--- src/rtl/ecc_arbiter_if.sv ---
// Handshake bundle between the two key requesters, the shared ECC
// point-multiplier core and the arbiter that shares it.
interface ecc_arbiter_if #(
  parameter int KW = 163,
  parameter int PW = 164
);
  logic          req0;
  logic          req1;
  logic [KW-1:0] k0;
  logic [KW-1:0] k1;
  logic          gnt0;
  logic          gnt1;
  logic          core_start;
  logic [KW-1:0] core_k;
  logic          core_done;
  logic [PW-1:0] core_x;
  logic [PW-1:0] core_y;
  logic [PW-1:0] res_x;
  logic [PW-1:0] res_y;
  logic          done0;
  logic          done1;
  logic          err;

  modport master (
    output req0, req1, k0, k1,
    output core_done, core_x, core_y,
    input  gnt0, gnt1, core_start, core_k,
    input  res_x, res_y, done0, done1, err
  );

  modport slave (
    input  req0, req1, k0, k1,
    input  core_done, core_x, core_y,
    output gnt0, gnt1, core_start, core_k,
    output res_x, res_y, done0, done1, err
  );
endinterface

--- src/rtl/ecc_arbiter.sv ---
// Round-robin arbiter sharing one ECC point-multiplier core between
// public-key and session-key requesters, with a RUN-cycle timeout.
module ecc_arbiter #(
  parameter int KW      = 163,
  parameter int PW      = 164,
  parameter int TIMEOUT = 4096
) (
  input  logic          clk,
  input  logic          n_rst,
  ecc_arbiter_if.slave  bus
);
  localparam int CW = $clog2(TIMEOUT);
  localparam logic [CW-1:0] CMAX = CW'(TIMEOUT - 1);

  typedef enum logic [1:0] {
    IDLE,
    RUN,
    DONE,
    ABORT
  } state_t;

  state_t        state;
  state_t        nxt;
  logic          last;
  logic          sel;
  logic          pick;
  logic          busy;
  logic [CW-1:0] cnt;
  logic [KW-1:0] k_q;
  logic [PW-1:0] rx;
  logic [PW-1:0] ry;

  // On a tie the requester not served last wins.
  assign pick = (bus.req0 && bus.req1) ? ~last : bus.req1;

  always_comb begin
    nxt = state;
    unique case (state)
      IDLE: begin
        if (bus.req0 || bus.req1) nxt = RUN;
      end
      RUN: begin
        if (bus.core_done)  nxt = DONE;
        else if (cnt == CMAX) nxt = ABORT;
      end
      DONE:  nxt = IDLE;
      ABORT: nxt = IDLE;
    endcase
  end

  always_ff @(posedge clk or negedge n_rst) begin
    if (!n_rst) begin
      state <= IDLE;
      last  <= 1'b1;
      sel   <= 1'b0;
      cnt   <= '0;
      k_q   <= '0;
      rx    <= '0;
      ry    <= '0;
    end else begin
      state <= nxt;
      if (state == IDLE && nxt == RUN) begin
        last <= pick;
        sel  <= pick;
        cnt  <= '0;
        k_q  <= pick ? bus.k1 : bus.k0;
      end
      // Counter stops at CMAX because RUN is left on that cycle.
      if (state == RUN && nxt == RUN) cnt <= cnt + 1'b1;
      if (state == RUN && bus.core_done) begin
        rx <= bus.core_x;
        ry <= bus.core_y;
      end
    end
  end

  assign busy           = (state != IDLE);
  assign bus.gnt0       = busy && !sel;
  assign bus.gnt1       = busy && sel;
  assign bus.core_start = (state == RUN);
  assign bus.core_k     = k_q;
  assign bus.done0      = (state == DONE) && !sel;
  assign bus.done1      = (state == DONE) && sel;
  assign bus.err        = (state == ABORT);
  assign bus.res_x      = rx;
  assign bus.res_y      = ry;
endmodule

--- src/flat_wrapper.sv ---
// flat-port wrapper written by rule: the top's interface ports become plain ports
module ecc_arbiter_flat 
#(
  parameter int KW      = 163,
  parameter int PW      = 164,
  parameter int TIMEOUT = 4096
)
  (clk, n_rst, bus_req0, bus_req1, bus_k0, bus_k1, bus_core_done, bus_core_x, bus_core_y, bus_gnt0, bus_gnt1, bus_core_start, bus_core_k, bus_res_x, bus_res_y, bus_done0, bus_done1, bus_err);
  ecc_arbiter_if #(.KW(KW), .PW(PW)) bus_i ();
  input  logic clk;
  input  logic n_rst;
  input wire logic [$bits(bus_i.req0)-1:0] bus_req0;
  input wire logic [$bits(bus_i.req1)-1:0] bus_req1;
  input wire logic [$bits(bus_i.k0)-1:0] bus_k0;
  input wire logic [$bits(bus_i.k1)-1:0] bus_k1;
  input wire logic [$bits(bus_i.core_done)-1:0] bus_core_done;
  input wire logic [$bits(bus_i.core_x)-1:0] bus_core_x;
  input wire logic [$bits(bus_i.core_y)-1:0] bus_core_y;
  output wire logic [$bits(bus_i.gnt0)-1:0] bus_gnt0;
  output wire logic [$bits(bus_i.gnt1)-1:0] bus_gnt1;
  output wire logic [$bits(bus_i.core_start)-1:0] bus_core_start;
  output wire logic [$bits(bus_i.core_k)-1:0] bus_core_k;
  output wire logic [$bits(bus_i.res_x)-1:0] bus_res_x;
  output wire logic [$bits(bus_i.res_y)-1:0] bus_res_y;
  output wire logic [$bits(bus_i.done0)-1:0] bus_done0;
  output wire logic [$bits(bus_i.done1)-1:0] bus_done1;
  output wire logic [$bits(bus_i.err)-1:0] bus_err;
  assign bus_i.req0 = bus_req0;
  assign bus_i.req1 = bus_req1;
  assign bus_i.k0 = bus_k0;
  assign bus_i.k1 = bus_k1;
  assign bus_i.core_done = bus_core_done;
  assign bus_i.core_x = bus_core_x;
  assign bus_i.core_y = bus_core_y;
  assign bus_gnt0 = bus_i.gnt0;
  assign bus_gnt1 = bus_i.gnt1;
  assign bus_core_start = bus_i.core_start;
  assign bus_core_k = bus_i.core_k;
  assign bus_res_x = bus_i.res_x;
  assign bus_res_y = bus_i.res_y;
  assign bus_done0 = bus_i.done0;
  assign bus_done1 = bus_i.done1;
  assign bus_err = bus_i.err;
  ecc_arbiter #(.KW(KW), .PW(PW), .TIMEOUT(TIMEOUT)) u_core (.clk(clk), .n_rst(n_rst), .bus(bus_i));
endmodule
--- config.mk ---
export PLATFORM = ihp-sg13g2
export DESIGN_NAME = ecc_arbiter_flat
export DESIGN_NICKNAME = d
export VERILOG_FILES = /design/src/rtl/ecc_arbiter_if.sv /design/src/rtl/ecc_arbiter.sv /design/src/flat_wrapper.sv
export SDC_FILE = /design/constraint.sdc
export NUM_CORES = 1
export LEC_CHECK = 0
export ABC_AREA = 1
export BUFFER_PORTS_ARGS = -buffer_cell sg13g2_buf_2
export CORE_AREA = 22 22 376 379
export DETAILED_ROUTE_END_ITERATION = 7
export DIE_AREA = 0 0 398 401
export GPL_TIMING_DRIVEN = 0
export SLEW_MARGIN = 20
export SYNTH_ARGS = -nofsm -noshare
export SYNTH_HDL_FRONTEND = slang
export SYNTH_SLANG_ARGS = --single-unit
--- constraint.sdc ---
create_clock -name clk -period 3.5 [get_ports clk]
set_clock_uncertainty 0.1 [all_clocks]
set_input_delay 0.175 -clock clk [delete_from_list [all_inputs] [get_ports clk]]
set_output_delay 0.175 -clock clk [all_outputs]
set_load 0.02 [all_outputs]
==> qor.txt, run 1 <==
Sink Count: 507
GR peak layer: Metal2
crit path from: u_core.state[0]$_DFF_PN0_
TAP cells: 0
Metal4 Use GR: 0.0156
Mapped Area: 37100 sq um
Leak: 4600 nW
maxcap violations: 0
setup_tns: 0 ns
Crit. End Element: flip-flop
drt via density: 6.00
CTS root buf: buf_16
Slew Limit Fails: 0
GRT Residual Overflow: 0
Total Power: 0.0282 W
Routed WL per cell: 47.2 um
Startpoint Class: flip-flop
Seq/Total Area, Yosys: 0.669
Post-CTS Repair Setup Buffers: 0
share of the synthesized area in the top cell type: 0.669
vias in the first global route: 22700
status: finished with violations
Die ar.: 160000 sq um
DRT Wirelength: 174000 um
Fillers: 6526
Netlist cell types: 25
slowest CP cell: dlygate4sd3_1
DIE WIDTH: 398 um
Clk Latency, worst-skew pair: 0.35 ns
Tightest Pin Transition: 0.352 ns
drt pass-1 iters: 5
Ant. Diodes: 0
#FFs+latches synth: 507
pre-CTS setup slack: 1.07 ns
failing checks: negative hold slack, max-fanout violations
max-fanout violation count: 1
Min-Delay Startpoint: bus_k0[2]
gr usage total: 0.135
pin count of the biggest net entering global routing: 17
CTS H-Tree Depth: 4
Post-layout nets: 4354
Via Count: 22200
GR Layer Usage Metal3: 0.209
worst r2r src: u_core.state[0]$_DFF_PN0_
CTS Buf Count: 81
Pwr Density: 447 nW/um^2
hpwl dp: 132000 um
Top Ports: 1156
WL Metal2: 88900 um
slew margin rel.: 0.860
min cycle time layout: 2.78 ns
share of cells above drive strength 1: 0.342
fin worst setup slack: 0.717 ns
initial DRC count: 1544
crit path DAT: 2.87 ns
Worst-path clk slew: 0.03 ns
Metal4 routed WL: 10400 um
syn_nets: 2289
initial antenna violation count: 3
worst path cell trace: nor2_1 > o21ai_1 > buf_1 > nor2b_1 > buf_1 > buf_1 > buf_1 > buf_1 > buf_1 > a22oi_1 > o21ai_1 > dlygate4sd3_1
r2r setup slk: 0.72 ns
Area Growth Syn to Fin: 70.2%
Worst path max stage delay: 0.42 ns
Final Hold Vio Count: 2
Tightest Hold Check Type: primary input to flip-flop
Bufs on Longest Clock Path: 3
global-route wire length before repair: 229000 um
Metal2 GRT Util: 0.329
row cnt: 94
maximum vdd drop: 0.00931 V
Final Setup Violations: 0
drc violations: 0
Metal3 routed WL: 74300 um
peak fanout along the critical path: 8
Synthesis Warnings: 1
Synth area leaders: dfrbpq_1 67%, mux2_1 16%, nand2_1 7.5%
final RePlAce weighted congestion: 0.686
Post-DRT Antenna Nets: 0
IO buf count: 1155
Synth Instances: 1630
initial core utilization: 0.295
Most Frequent Cell on Critical Path: buf_1
Worst EP required: 3.59 ns
critical path class: flip-flop to flip-flop
syn_area_per_cell: 22.8 sq um
achievable frequency: 0.359 GHz
Synth area leader: dfrbpq_1
TritonCTS clock tree: done
Worst Hold Slack: -0.0159 ns
core area: 126000 sq um
Tcrit/Tclk final: 0.795
RSZ-0062 raised after global routing: false
Chip Height: 401 um
==> worst max-delay path, delay by kind of cell, from the launching register on <==
kind            cells  cell delay [ns]
buf+inv             7             1.68
simple gates        2             0.32
compound gates      3             0.32
flops               1             0.25
==> kinds of logic (layout without fill, tap and decap cells) <==
group,count (synthesis),in the layout,share of synthesized area
buf+inv,148,2212,0.0270
xor+xnor,2,2,0.000782
mux,328,328,0.160
flops,507,507,0.669
simple gates,555,555,0.119
compound gates,90,90,0.0242
==> Yosys cell counts <==
library cell,instances
mux2_1,328
nand4_1,2
a21oi_1,2
nor3_1,3
nor3_2,2
xor2_1,1
nor2_2,2
nor2_1,7
nand3b_1,3
buf_1,93
or2_2,1
o21ai_1,45
nor2b_1,2
or2_1,1
nand3_1,128
buf_8,1
buf_4,1
nand2b_1,2
inv_1,53
a22oi_1,40
a21o_1,3
dfrbpq_1,507
nand2_2,20
nand2_1,382
xnor2_1,1
==> final timing paths <==
kind,to,cells after the start
worst max-delay path,u_core.bus.core_k[92]$_DFFE_PN0P_,12
worst min-delay path,u_core.bus.core_k[2]$_DFFE_PN0P_,3
worst max register to register,u_core.bus.core_k[92]$_DFFE_PN0P_,12
worst min register to register,u_core.cnt[8]$_DFFE_PN0P_,2
max in group asynchronous,u_core.bus.res_y[147]$_DFFE_PN0P_,6
min in group asynchronous,u_core.bus.res_x[46]$_DFFE_PN0P_,3
==> registers in the layout, indices dropped and copies added (netlist names) <==
name	cells
u_core.bus.res_y	164
u_core.bus.res_x	164
u_core.bus.core_k	163
u_core.sel	1
u_core.last	1
u_core.state	2
u_core.cnt	12
==> repair_timing <==
action                                 4_1_cts  5_1_grt
endpoints found under the hold margin      491       29
gates resized for setup                      0        0
hold buffers                               611       34
==> cell type report <==
| cell class | count | area [sq um] | area share |
|---|---|---|---|
| clock buffers | 82 | 3720 | 0.0589 |
| inverters | 53 | 288 | 0.00457 |
| repair buffers | 1982 | 22300 | 0.354 |
| flip-flops and latches | 507 | 24800 | 0.393 |
| multi-input cells | 975 | 11300 | 0.179 |
| plain buffers | 95 | 713 | 0.0113 |
==> metrics by stage <==
stage / hold WS [ns] / instance area (sq um) / utilization / cells
CTS: -0.0716 / 62600 / 0.498 / 3660
floorplan: 0.169 / 37100 / - / 1630
detailed placement: 0.180 / 48900 / 0.389 / 2967
global route: -0.00279 / 63200 / 0.503 / 3694
global placement: 0.178 / 47600 / 0.379 / 2785
finish: -0.0159 / 63200 / 0.503 / 3694
==> routing by layer <==
metal	part of all wire	up-vias
Metal1	-	10100
Metal2	0.51	11100
Metal5	0.0038	-
Metal4	0.060	28
Metal3	0.43	1001
==> report_power, final <==
group	internal, W	switching, W
combinational	0.00482	0.00529
clock	0.00341	0.00188
sequential	0.0117	0.00109
total	0.0200	0.00827
==> cell usage in the layout (no fill, tap or decap), types with 2 or more instances in the layout <==
master         count
a22oi_1           40
nor3_2             2
a21o_1             3
nand3_1          128
a21oi_1            2
buf_1            275
o21ai_1           45
nor3_1             3
inv_1             53
nand4_1            2
nor2_2             2
buf_16            82
dfrbpq_1         507
buf_2           1155
nor2b_1            2
nor2_1             7
nand2_2           20
nand2b_1           2
nand2_1          382
dlygate4sd3_1    645
nand3b_1           3
mux2_1           328
(Power assumes the default switching activity.)
==> run 2: changes to the inputs <==
Settings changed: CORE_AREA 22 22 376 379 to 22 22 368 371, DIE_AREA 0 0 398 401 to 0 0 390 393.
Clock period 3.5 ns to 2.45 ns, I/O delays scaled along.
==> qor.txt, run 2 (synthesis results as in run 1) <==
most frequent cells in the layout: 1162 x buf_2, 655 x dlygate4sd3_1, 507 x dfrbpq_1, 382 x nand2_1, 328 x mux2_1
Post-Layout Inst Area: 63400 sq um (+0.29%)
setup_tns: 0 ns (unchanged)
clock share of power: 0.188 (about the same)
Slew Limit Fails: 0 (unchanged)
Seq pwr share: 0.460 (+0.006)
Startpoint Class: flip-flop
crit path DAT: 2.39 ns (-0.48 ns)
initial antenna violation count: 7 (+4)
CTS H-Tree Depth: 4 (unchanged)
combinational power share: 0.351 (-0.007)
failing checks: max-fanout violations
multi-input logic area: 11300 sq um (unchanged)
Clk Latency, worst-skew pair: 0.33 ns (-0.02 ns)
Most Frequent Cell on Critical Path: buf_1
Tightest Pin Transition: 0.344 ns (-0.00775 ns)
Fillers: 6100 (-6.5%)
slowest CP cell: dlygate4sd3_1
CTS Buf Count: 81 (unchanged)
IO buf count: 1155 (unchanged)
DIE WIDTH: 390 um (-2.0%)
share of cells above drive strength 1: 0.344 (+0.00133)
Total Power: 0.0397 W (+41%)
global-route wire length before repair: 225000 um (-1.9%)
peak fanout along the critical path: 8 (unchanged)
Worst EP required: 2.56 ns (-1.03 ns)
Post-CTS Repair Setup Buffers: 0 (unchanged)
critical path class: flip-flop to flip-flop
CTS root buf: buf_16
maxcap violations: 0 (unchanged)
Via Count: 22100 (-0.18%)
Bufs on Longest Clock Path: 3 (unchanged)
initial core utilization: 0.309 (+0.0135)
Pint: 0.0281 W (+41%)
drt pass-1 iters: 4 (-1)
Area Growth Syn to Fin: 70.7%
row cnt: 92 (-2.1%)
max-fanout violation count: 1 (unchanged)
FF+latch area: 24800 sq um (unchanged)
Chip Height: 393 um (-2.0%)
core area: 120000 sq um (-4.4%)
slew margin rel.: 0.863 (+0.00309)
worst path cell trace: nor2_1 > o21ai_1 > buf_1 > nor2_1 > buf_2 > buf_1 > buf_2 > buf_1 > buf_1 > nand2_1 > nand3_1 > dlygate4sd3_1
hpwl dp: 130000 um (-1.5%)
Routed WL per cell: 45.7 um (-3.1%)
most common cell after layout, fill and taps aside: buf_2
Tcrit/Tclk final: 0.932 (+0.137)
final RePlAce weighted congestion: 0.698 (+1.8%)
TAP cells: 0 (unchanged)
Die ar.: 153000 sq um (-4.0%)
status: finished with violations
vias in the first global route: 22700 (-0.26%)
DRT Wirelength: 169000 um (-2.8%)
Crit. End Element: flip-flop
switching fraction of total power: 0.291 (-0.00164)
pin count of the biggest net entering global routing: 17 (unchanged)
Final Hold Vio Count: 0 (-2)
area post-placement: 48900 sq um (about the same)
maximum vdd drop: 0.0123 V (+32%)
TritonCTS clock tree: done
Crit path max-delay family: buffers and inverters
CP Buf/Inv Count: 7 (unchanged)
Tightest Hold Check Type: primary input to flip-flop
Worst-path clk slew: 0.03 ns (about the same)
gr usage total: 0.138 (+0.00229)
Psw: 0.0116 W (+40%)
initial DRC count: 1841 (+19%)
Post-layout nets: 4363 (+0.21%)
Post-DRT Antenna Nets: 0 (unchanged)
Sink Count: 507 (unchanged)
Leak: 4250 nW (-7.7%)
GRT Residual Overflow: 0 (unchanged)
drc violations: 0 (unchanged)
Final Setup Violations: 0 (unchanged)
min cycle time layout: 2.28 ns (-0.499 ns)
drt via density: 5.98 (-0.45%)
Top Ports: 1156 (unchanged)
achievable frequency: 0.438 GHz (+22%)
Worst path max stage delay: 0.38 ns (-0.04 ns)
Pwr Density: 627 nW/um^2 (+40%)
run 2: metrics by stage:
stage	setup WS (ns)	utilization	std cells	hold slack, ns
2_1_floorplan	0.965	-	1630	0.120
3_3_place_gp	-4.64	0.396	2785	0.178
3_5_place_dp	0.0920	0.407	2966	0.180
4_1_cts	0.00759	0.521	3658	-0.162
5_1_grt	-0.0218	0.527	3704	0.128
6_report	0.166	0.527	3704	0.111
run 2: per-layer routing:
layer   GRT usage  up-vias  wire, um
Metal5   0.000550        -       211
Metal4     0.0110       24      8840
Metal3      0.216      974     73500
Metal2      0.337    11100     86800
Metal1          -    10100         -
run 2: repair_timing:
action | 4_1_cts | 5_1_grt
hold buffers | 610 | 45
endpoints found under the setup margin | 0 | 84
gates resized for setup | 0 | 9
endpoints found under the hold margin | 492 | 45
run 2: worst paths after layout:
path / start / end / slack (ns) / cells after the start
worst min register to register: u_core.cnt[4]$_DFFE_PN0P_ / u_core.cnt[4]$_DFFE_PN0P_ / 0.19 / 2
worst max register to register: u_core.state[1]$_DFF_PN0_ / u_core.bus.core_k[132]$_DFFE_PN0P_ / 0.17 / 12
worst max-delay path: u_core.state[1]$_DFF_PN0_ / u_core.bus.core_k[132]$_DFFE_PN0P_ / 0.17 / 12
worst min-delay path: bus_req1 / u_core.state[0]$_DFF_PN0_ / 0.11 / 4
min in group asynchronous: n_rst / u_core.bus.core_k[67]$_DFFE_PN0P_ / 0.40 / 3
max in group asynchronous: n_rst / u_core.bus.res_y[110]$_DFFE_PN0P_ / 0.90 / 7
run 2: tightest hold or removal path, stage by stage:
cell,delay [ns]
buf_2,0.06
o21ai_1,0.05
buf_1,0.16
nand2_1,0.08
run 2: area by class of cell:
type / instances / area share
flip-flops and latches: 507 / 0.392
clock buffers: 82 / 0.0587
diodes: 1 / 0.0000859
plain buffers: 95 / 0.0113
repair buffers: 1991 / 0.355
multi-input cells: 975 / 0.178
inverters: 53 / 0.00455
run 2: power groups by stage:
| stage | logic (W) | clock network (W) | registers [W] |
|---|---|---|---|
| after detailed placement | 0.0118 | 0 | 0.0182 |
| after floorplan | 0.00363 | 0 | 0.0202 |
| after CTS | 0.0136 | 0.00746 | 0.0181 |
| after global placement | 0.0114 | 0 | 0.0184 |
| final | 0.0140 | 0.00748 | 0.0183 |
| after global routing | 0.0147 | 0.00776 | 0.0185 |
==> run 3: changes to the inputs <==
Settings changed: ABC_AREA 1 to default, CORE_AREA 22 22 368 371 to 22 22 370 373, DIE_AREA 0 0 390 393 to 0 0 392 395.
==> qor.txt, run 3 <==
global-route wire length before repair: 221000 um (-1.5%)
Die ar.: 155000 sq um (+1.0%)
Layout Cells excl Fill: 3595 (-2.9%)
Slew Limit Fails: 0 (unchanged)
share of cells above drive strength 1: 0.374 (+0.0303)
setup_tns: 0 ns (unchanged)
drt via density: 6.35 (+6.2%)
#FFs+latches synth: 507 (unchanged)
DRT Wirelength: 176000 um (+3.7%)
Worst EP required: 2.55 ns (about the same)
Commonest cells post-synth: 507 x dfrbpq_1, 330 x mux2_1, 179 x inv_1
Tcrit/Tclk final: 0.985 (+0.0529)
slew margin rel.: 0.809 (-0.0541)
Synth area leaders: dfrbpq_1 66%, mux2_1 16%, a22oi_1 4.8%
Fillers: 6041 (-0.97%)
area post-placement: 49300 sq um (+0.69%)
final RePlAce weighted congestion: 0.704 (+0.83%)
Via Count: 22800 (+3.1%)
initial core utilization: 0.310 (+0.000996)
GRT Residual Overflow: 0 (unchanged)
achievable frequency: 0.414 GHz (-5.4%)
count leader, synth: dfrbpq_1
RSZ-0062 raised after global routing: false
most common cell after layout, fill and taps aside: buf_2
Worst-path clk slew: 0.02 ns (about the same)
critical path class: primary input to flip-flop
Mapped Area: 37400 sq um (+0.88%)
Final Setup Violations: 0 (unchanged)
DIE WIDTH: 392 um (+0.51%)
CTS Buf Count: 81 (unchanged)
maximum vdd drop: 0.0103 V (-16%)
Top Ports: 1156 (unchanged)
Routed WL per cell: 48.8 um (+6.8%)
max-fanout violation count: 1 (unchanged)
Tightest Hold Check Type: primary input to flip-flop
Placed Instances: 2856 (-3.7%)
Sink Count: 507 (unchanged)
Synth Flop Type: dfrbpq_1
worst hold stages: 5 (+1)
status: finished with violations
Startpoint Class: primary input
failing checks: max-fanout violations
pin count of the biggest net entering global routing: 17 (unchanged)
min cycle time layout: 2.41 ns (+0.130 ns)
Seq/Total Area, Yosys: 0.663 (-0.00575)
IO buf count: 1154 (-0.087%)
Post-layout nets: 4255 (-2.5%)
Pwr Density: 610 nW/um^2 (-2.7%)
CTS root buf: buf_16
maxcap violations: 0 (unchanged)
Chip Height: 395 um (+0.51%)
syn_area_per_cell: 24.7 sq um (+8.3%)
Synthesis Warnings: 1 (unchanged)
CTS H-Tree Depth: 4 (unchanged)
vias in the first global route: 21900 (-3.5%)
syn_nets: 2177 (-4.9%)
Netlist cell types: 29 (+16%)
hpwl dp: 128000 um (-1.5%)
R2R depth: 11 (-1)
drc violations: 0 (unchanged)
TritonCTS clock tree: done
Tightest Pin Transition: 0.480 ns (+0.136 ns)
Clk Latency, worst-skew pair: 0.33 ns (about the same)
Post-Layout Inst Area: 63700 sq um (+0.56%)
multi-input logic area: 9970 sq um (-12%)
Ant. Diodes: 0 (-1)
row cnt: 92 (unchanged)
Synth area leader: dfrbpq_1
Synth Instances: 1518 (-6.9%)
TAP cells: 0 (unchanged)
initial antenna violation count: 5 (-2)
most frequent cells in the layout: 1196 x buf_2, 657 x dlygate4sd3_1, 507 x dfrbpq_1, 330 x mux2_1, 184 x buf_1
peak fanout along the critical path: 8 (unchanged)
Bufs on Longest Clock Path: 3 (unchanged)
share of the synthesized area in the top cell type: 0.663 (-0.00575)
Total Power: 0.0388 W (-2.2%)
Crit. End Element: flip-flop
Area Growth Syn to Fin: 70.1%
Post-CTS Repair Setup Buffers: 0 (unchanged)
Post-DRT Antenna Nets: 0 (unchanged)
crit path DAT: 2.52 ns (+0.13 ns)
post-layout util: 0.527 (about the same)
drt pass-1 iters: 5 (+1)
FF+latch area: 24800 sq um (unchanged)
Final Hold Vio Count: 0 (unchanged)
core area: 121000 sq um (+0.56%)
Leak: 4310 nW (+1.4%)
initial DRC count: 2467 (+34%)
gr usage total: 0.135 (-0.00272)
[run 3: changes by cell type in the layout (fill, tap and decap cells not counted), sizes merged, moves of 3 or more]
| cell | previous run | this run |
|---|---|---|
| a21oi | 2 | 7 |
| a221oi | 0 | 3 |
| a22oi | 40 | 165 |
| and2 | 0 | 5 |
| and3 | 0 | 3 |
| and4 | 0 | 4 |
| buf | 1513 | 1523 |
| inv | 53 | 180 |
| nand2 | 402 | 5 |
| nand3 | 128 | 6 |
| nand4 | 2 | 8 |
| o21ai | 45 | 172 |
[run 3: final timing paths]
path	start	end	slack (ns)
max	bus_req0	u_core.bus.core_k[30]$_DFFE_PN0P_	0.04
min	bus_req1	u_core.state[0]$_DFF_PN0_	0.14
max reg2reg	u_core.state[0]$_DFF_PN0_	u_core.bus.core_k[30]$_DFFE_PN0P_	0.12
min reg2reg	u_core.last$_DFFE_PN1P_	u_core.last$_DFFE_PN1P_	0.20
max in group asynchronous	n_rst	u_core.bus.res_x[147]$_DFFE_PN0P_	0.94
min in group asynchronous	n_rst	u_core.bus.res_y[97]$_DFFE_PN0P_	0.28
[run 3: per-stage QoR]
stage,hold WS (ns),worst slack [ns]
floorplan,0.120,1.32
global placement,0.188,-4.72
detailed placement,0.192,0.376
CTS,-0.158,0.0906
global route,0.0397,0.0197
finish,0.140,0.0365
[run 3: area by class of cell]
| cell class | count | share of cell area |
|---|---|---|
| Buffer | 103 | 0.0260 |
| Clock buffer | 82 | 0.0584 |
| Inverter | 180 | 0.0154 |
| Multi-Input combinational cell | 728 | 0.157 |
| Sequential cell | 507 | 0.390 |
| Timing Repair Buffer | 1995 | 0.354 |
[run 3: where the power goes]
part           switching (W)  total, W  internal (W)
sequential           0.00163    0.0181        0.0165
clock                0.00265   0.00752       0.00486
combinational        0.00685    0.0133       0.00640
total                 0.0111    0.0388        0.0277
[run 3: repair_timing]
| item | CTS | global route |
|---|---|---|
| hold endpoints to repair | 493 | 59 |
| gates resized for setup | 0 | 4 |
| hold buffers | 588 | 69 |
| endpoints found under the setup margin | 0 | 14 |
[run 3: logic make-up after synthesis]
| logic type | synth area share |
|---|---|
| buffers and inverters | 0.0705 |
| AO/OA/AOI/OAI | 0.0932 |
| flip-flops | 0.663 |
| AND/OR/NAND/NOR | 0.0130 |
| multiplexers | 0.160 |
[run 3: critical path, cell delays in order]
cell and delay, ns:
dlygate4sd3_1 0.40, buf_2 0.11, nor2_1 0.08, nand2b_1 0.08
buf_2 0.09, buf_4 0.11, buf_1 0.26, buf_2 0.23
buf_1 0.30, a22oi_1 0.20, o21ai_1 0.10, dlygate4sd3_1 0.44
[run 3: layer usage]
metal | track usage | share of wire | up-vias | routed length [um]
Metal1 | - | - | 9922 | -
Metal2 | 0.332 | 0.50 | 11300 | 88100
Metal3 | 0.212 | 0.43 | 1505 | 74800
Metal4 | 0.00871 | 0.068 | 87 | 12000
Metal5 | 0.000307 | 0.0042 | - | 731
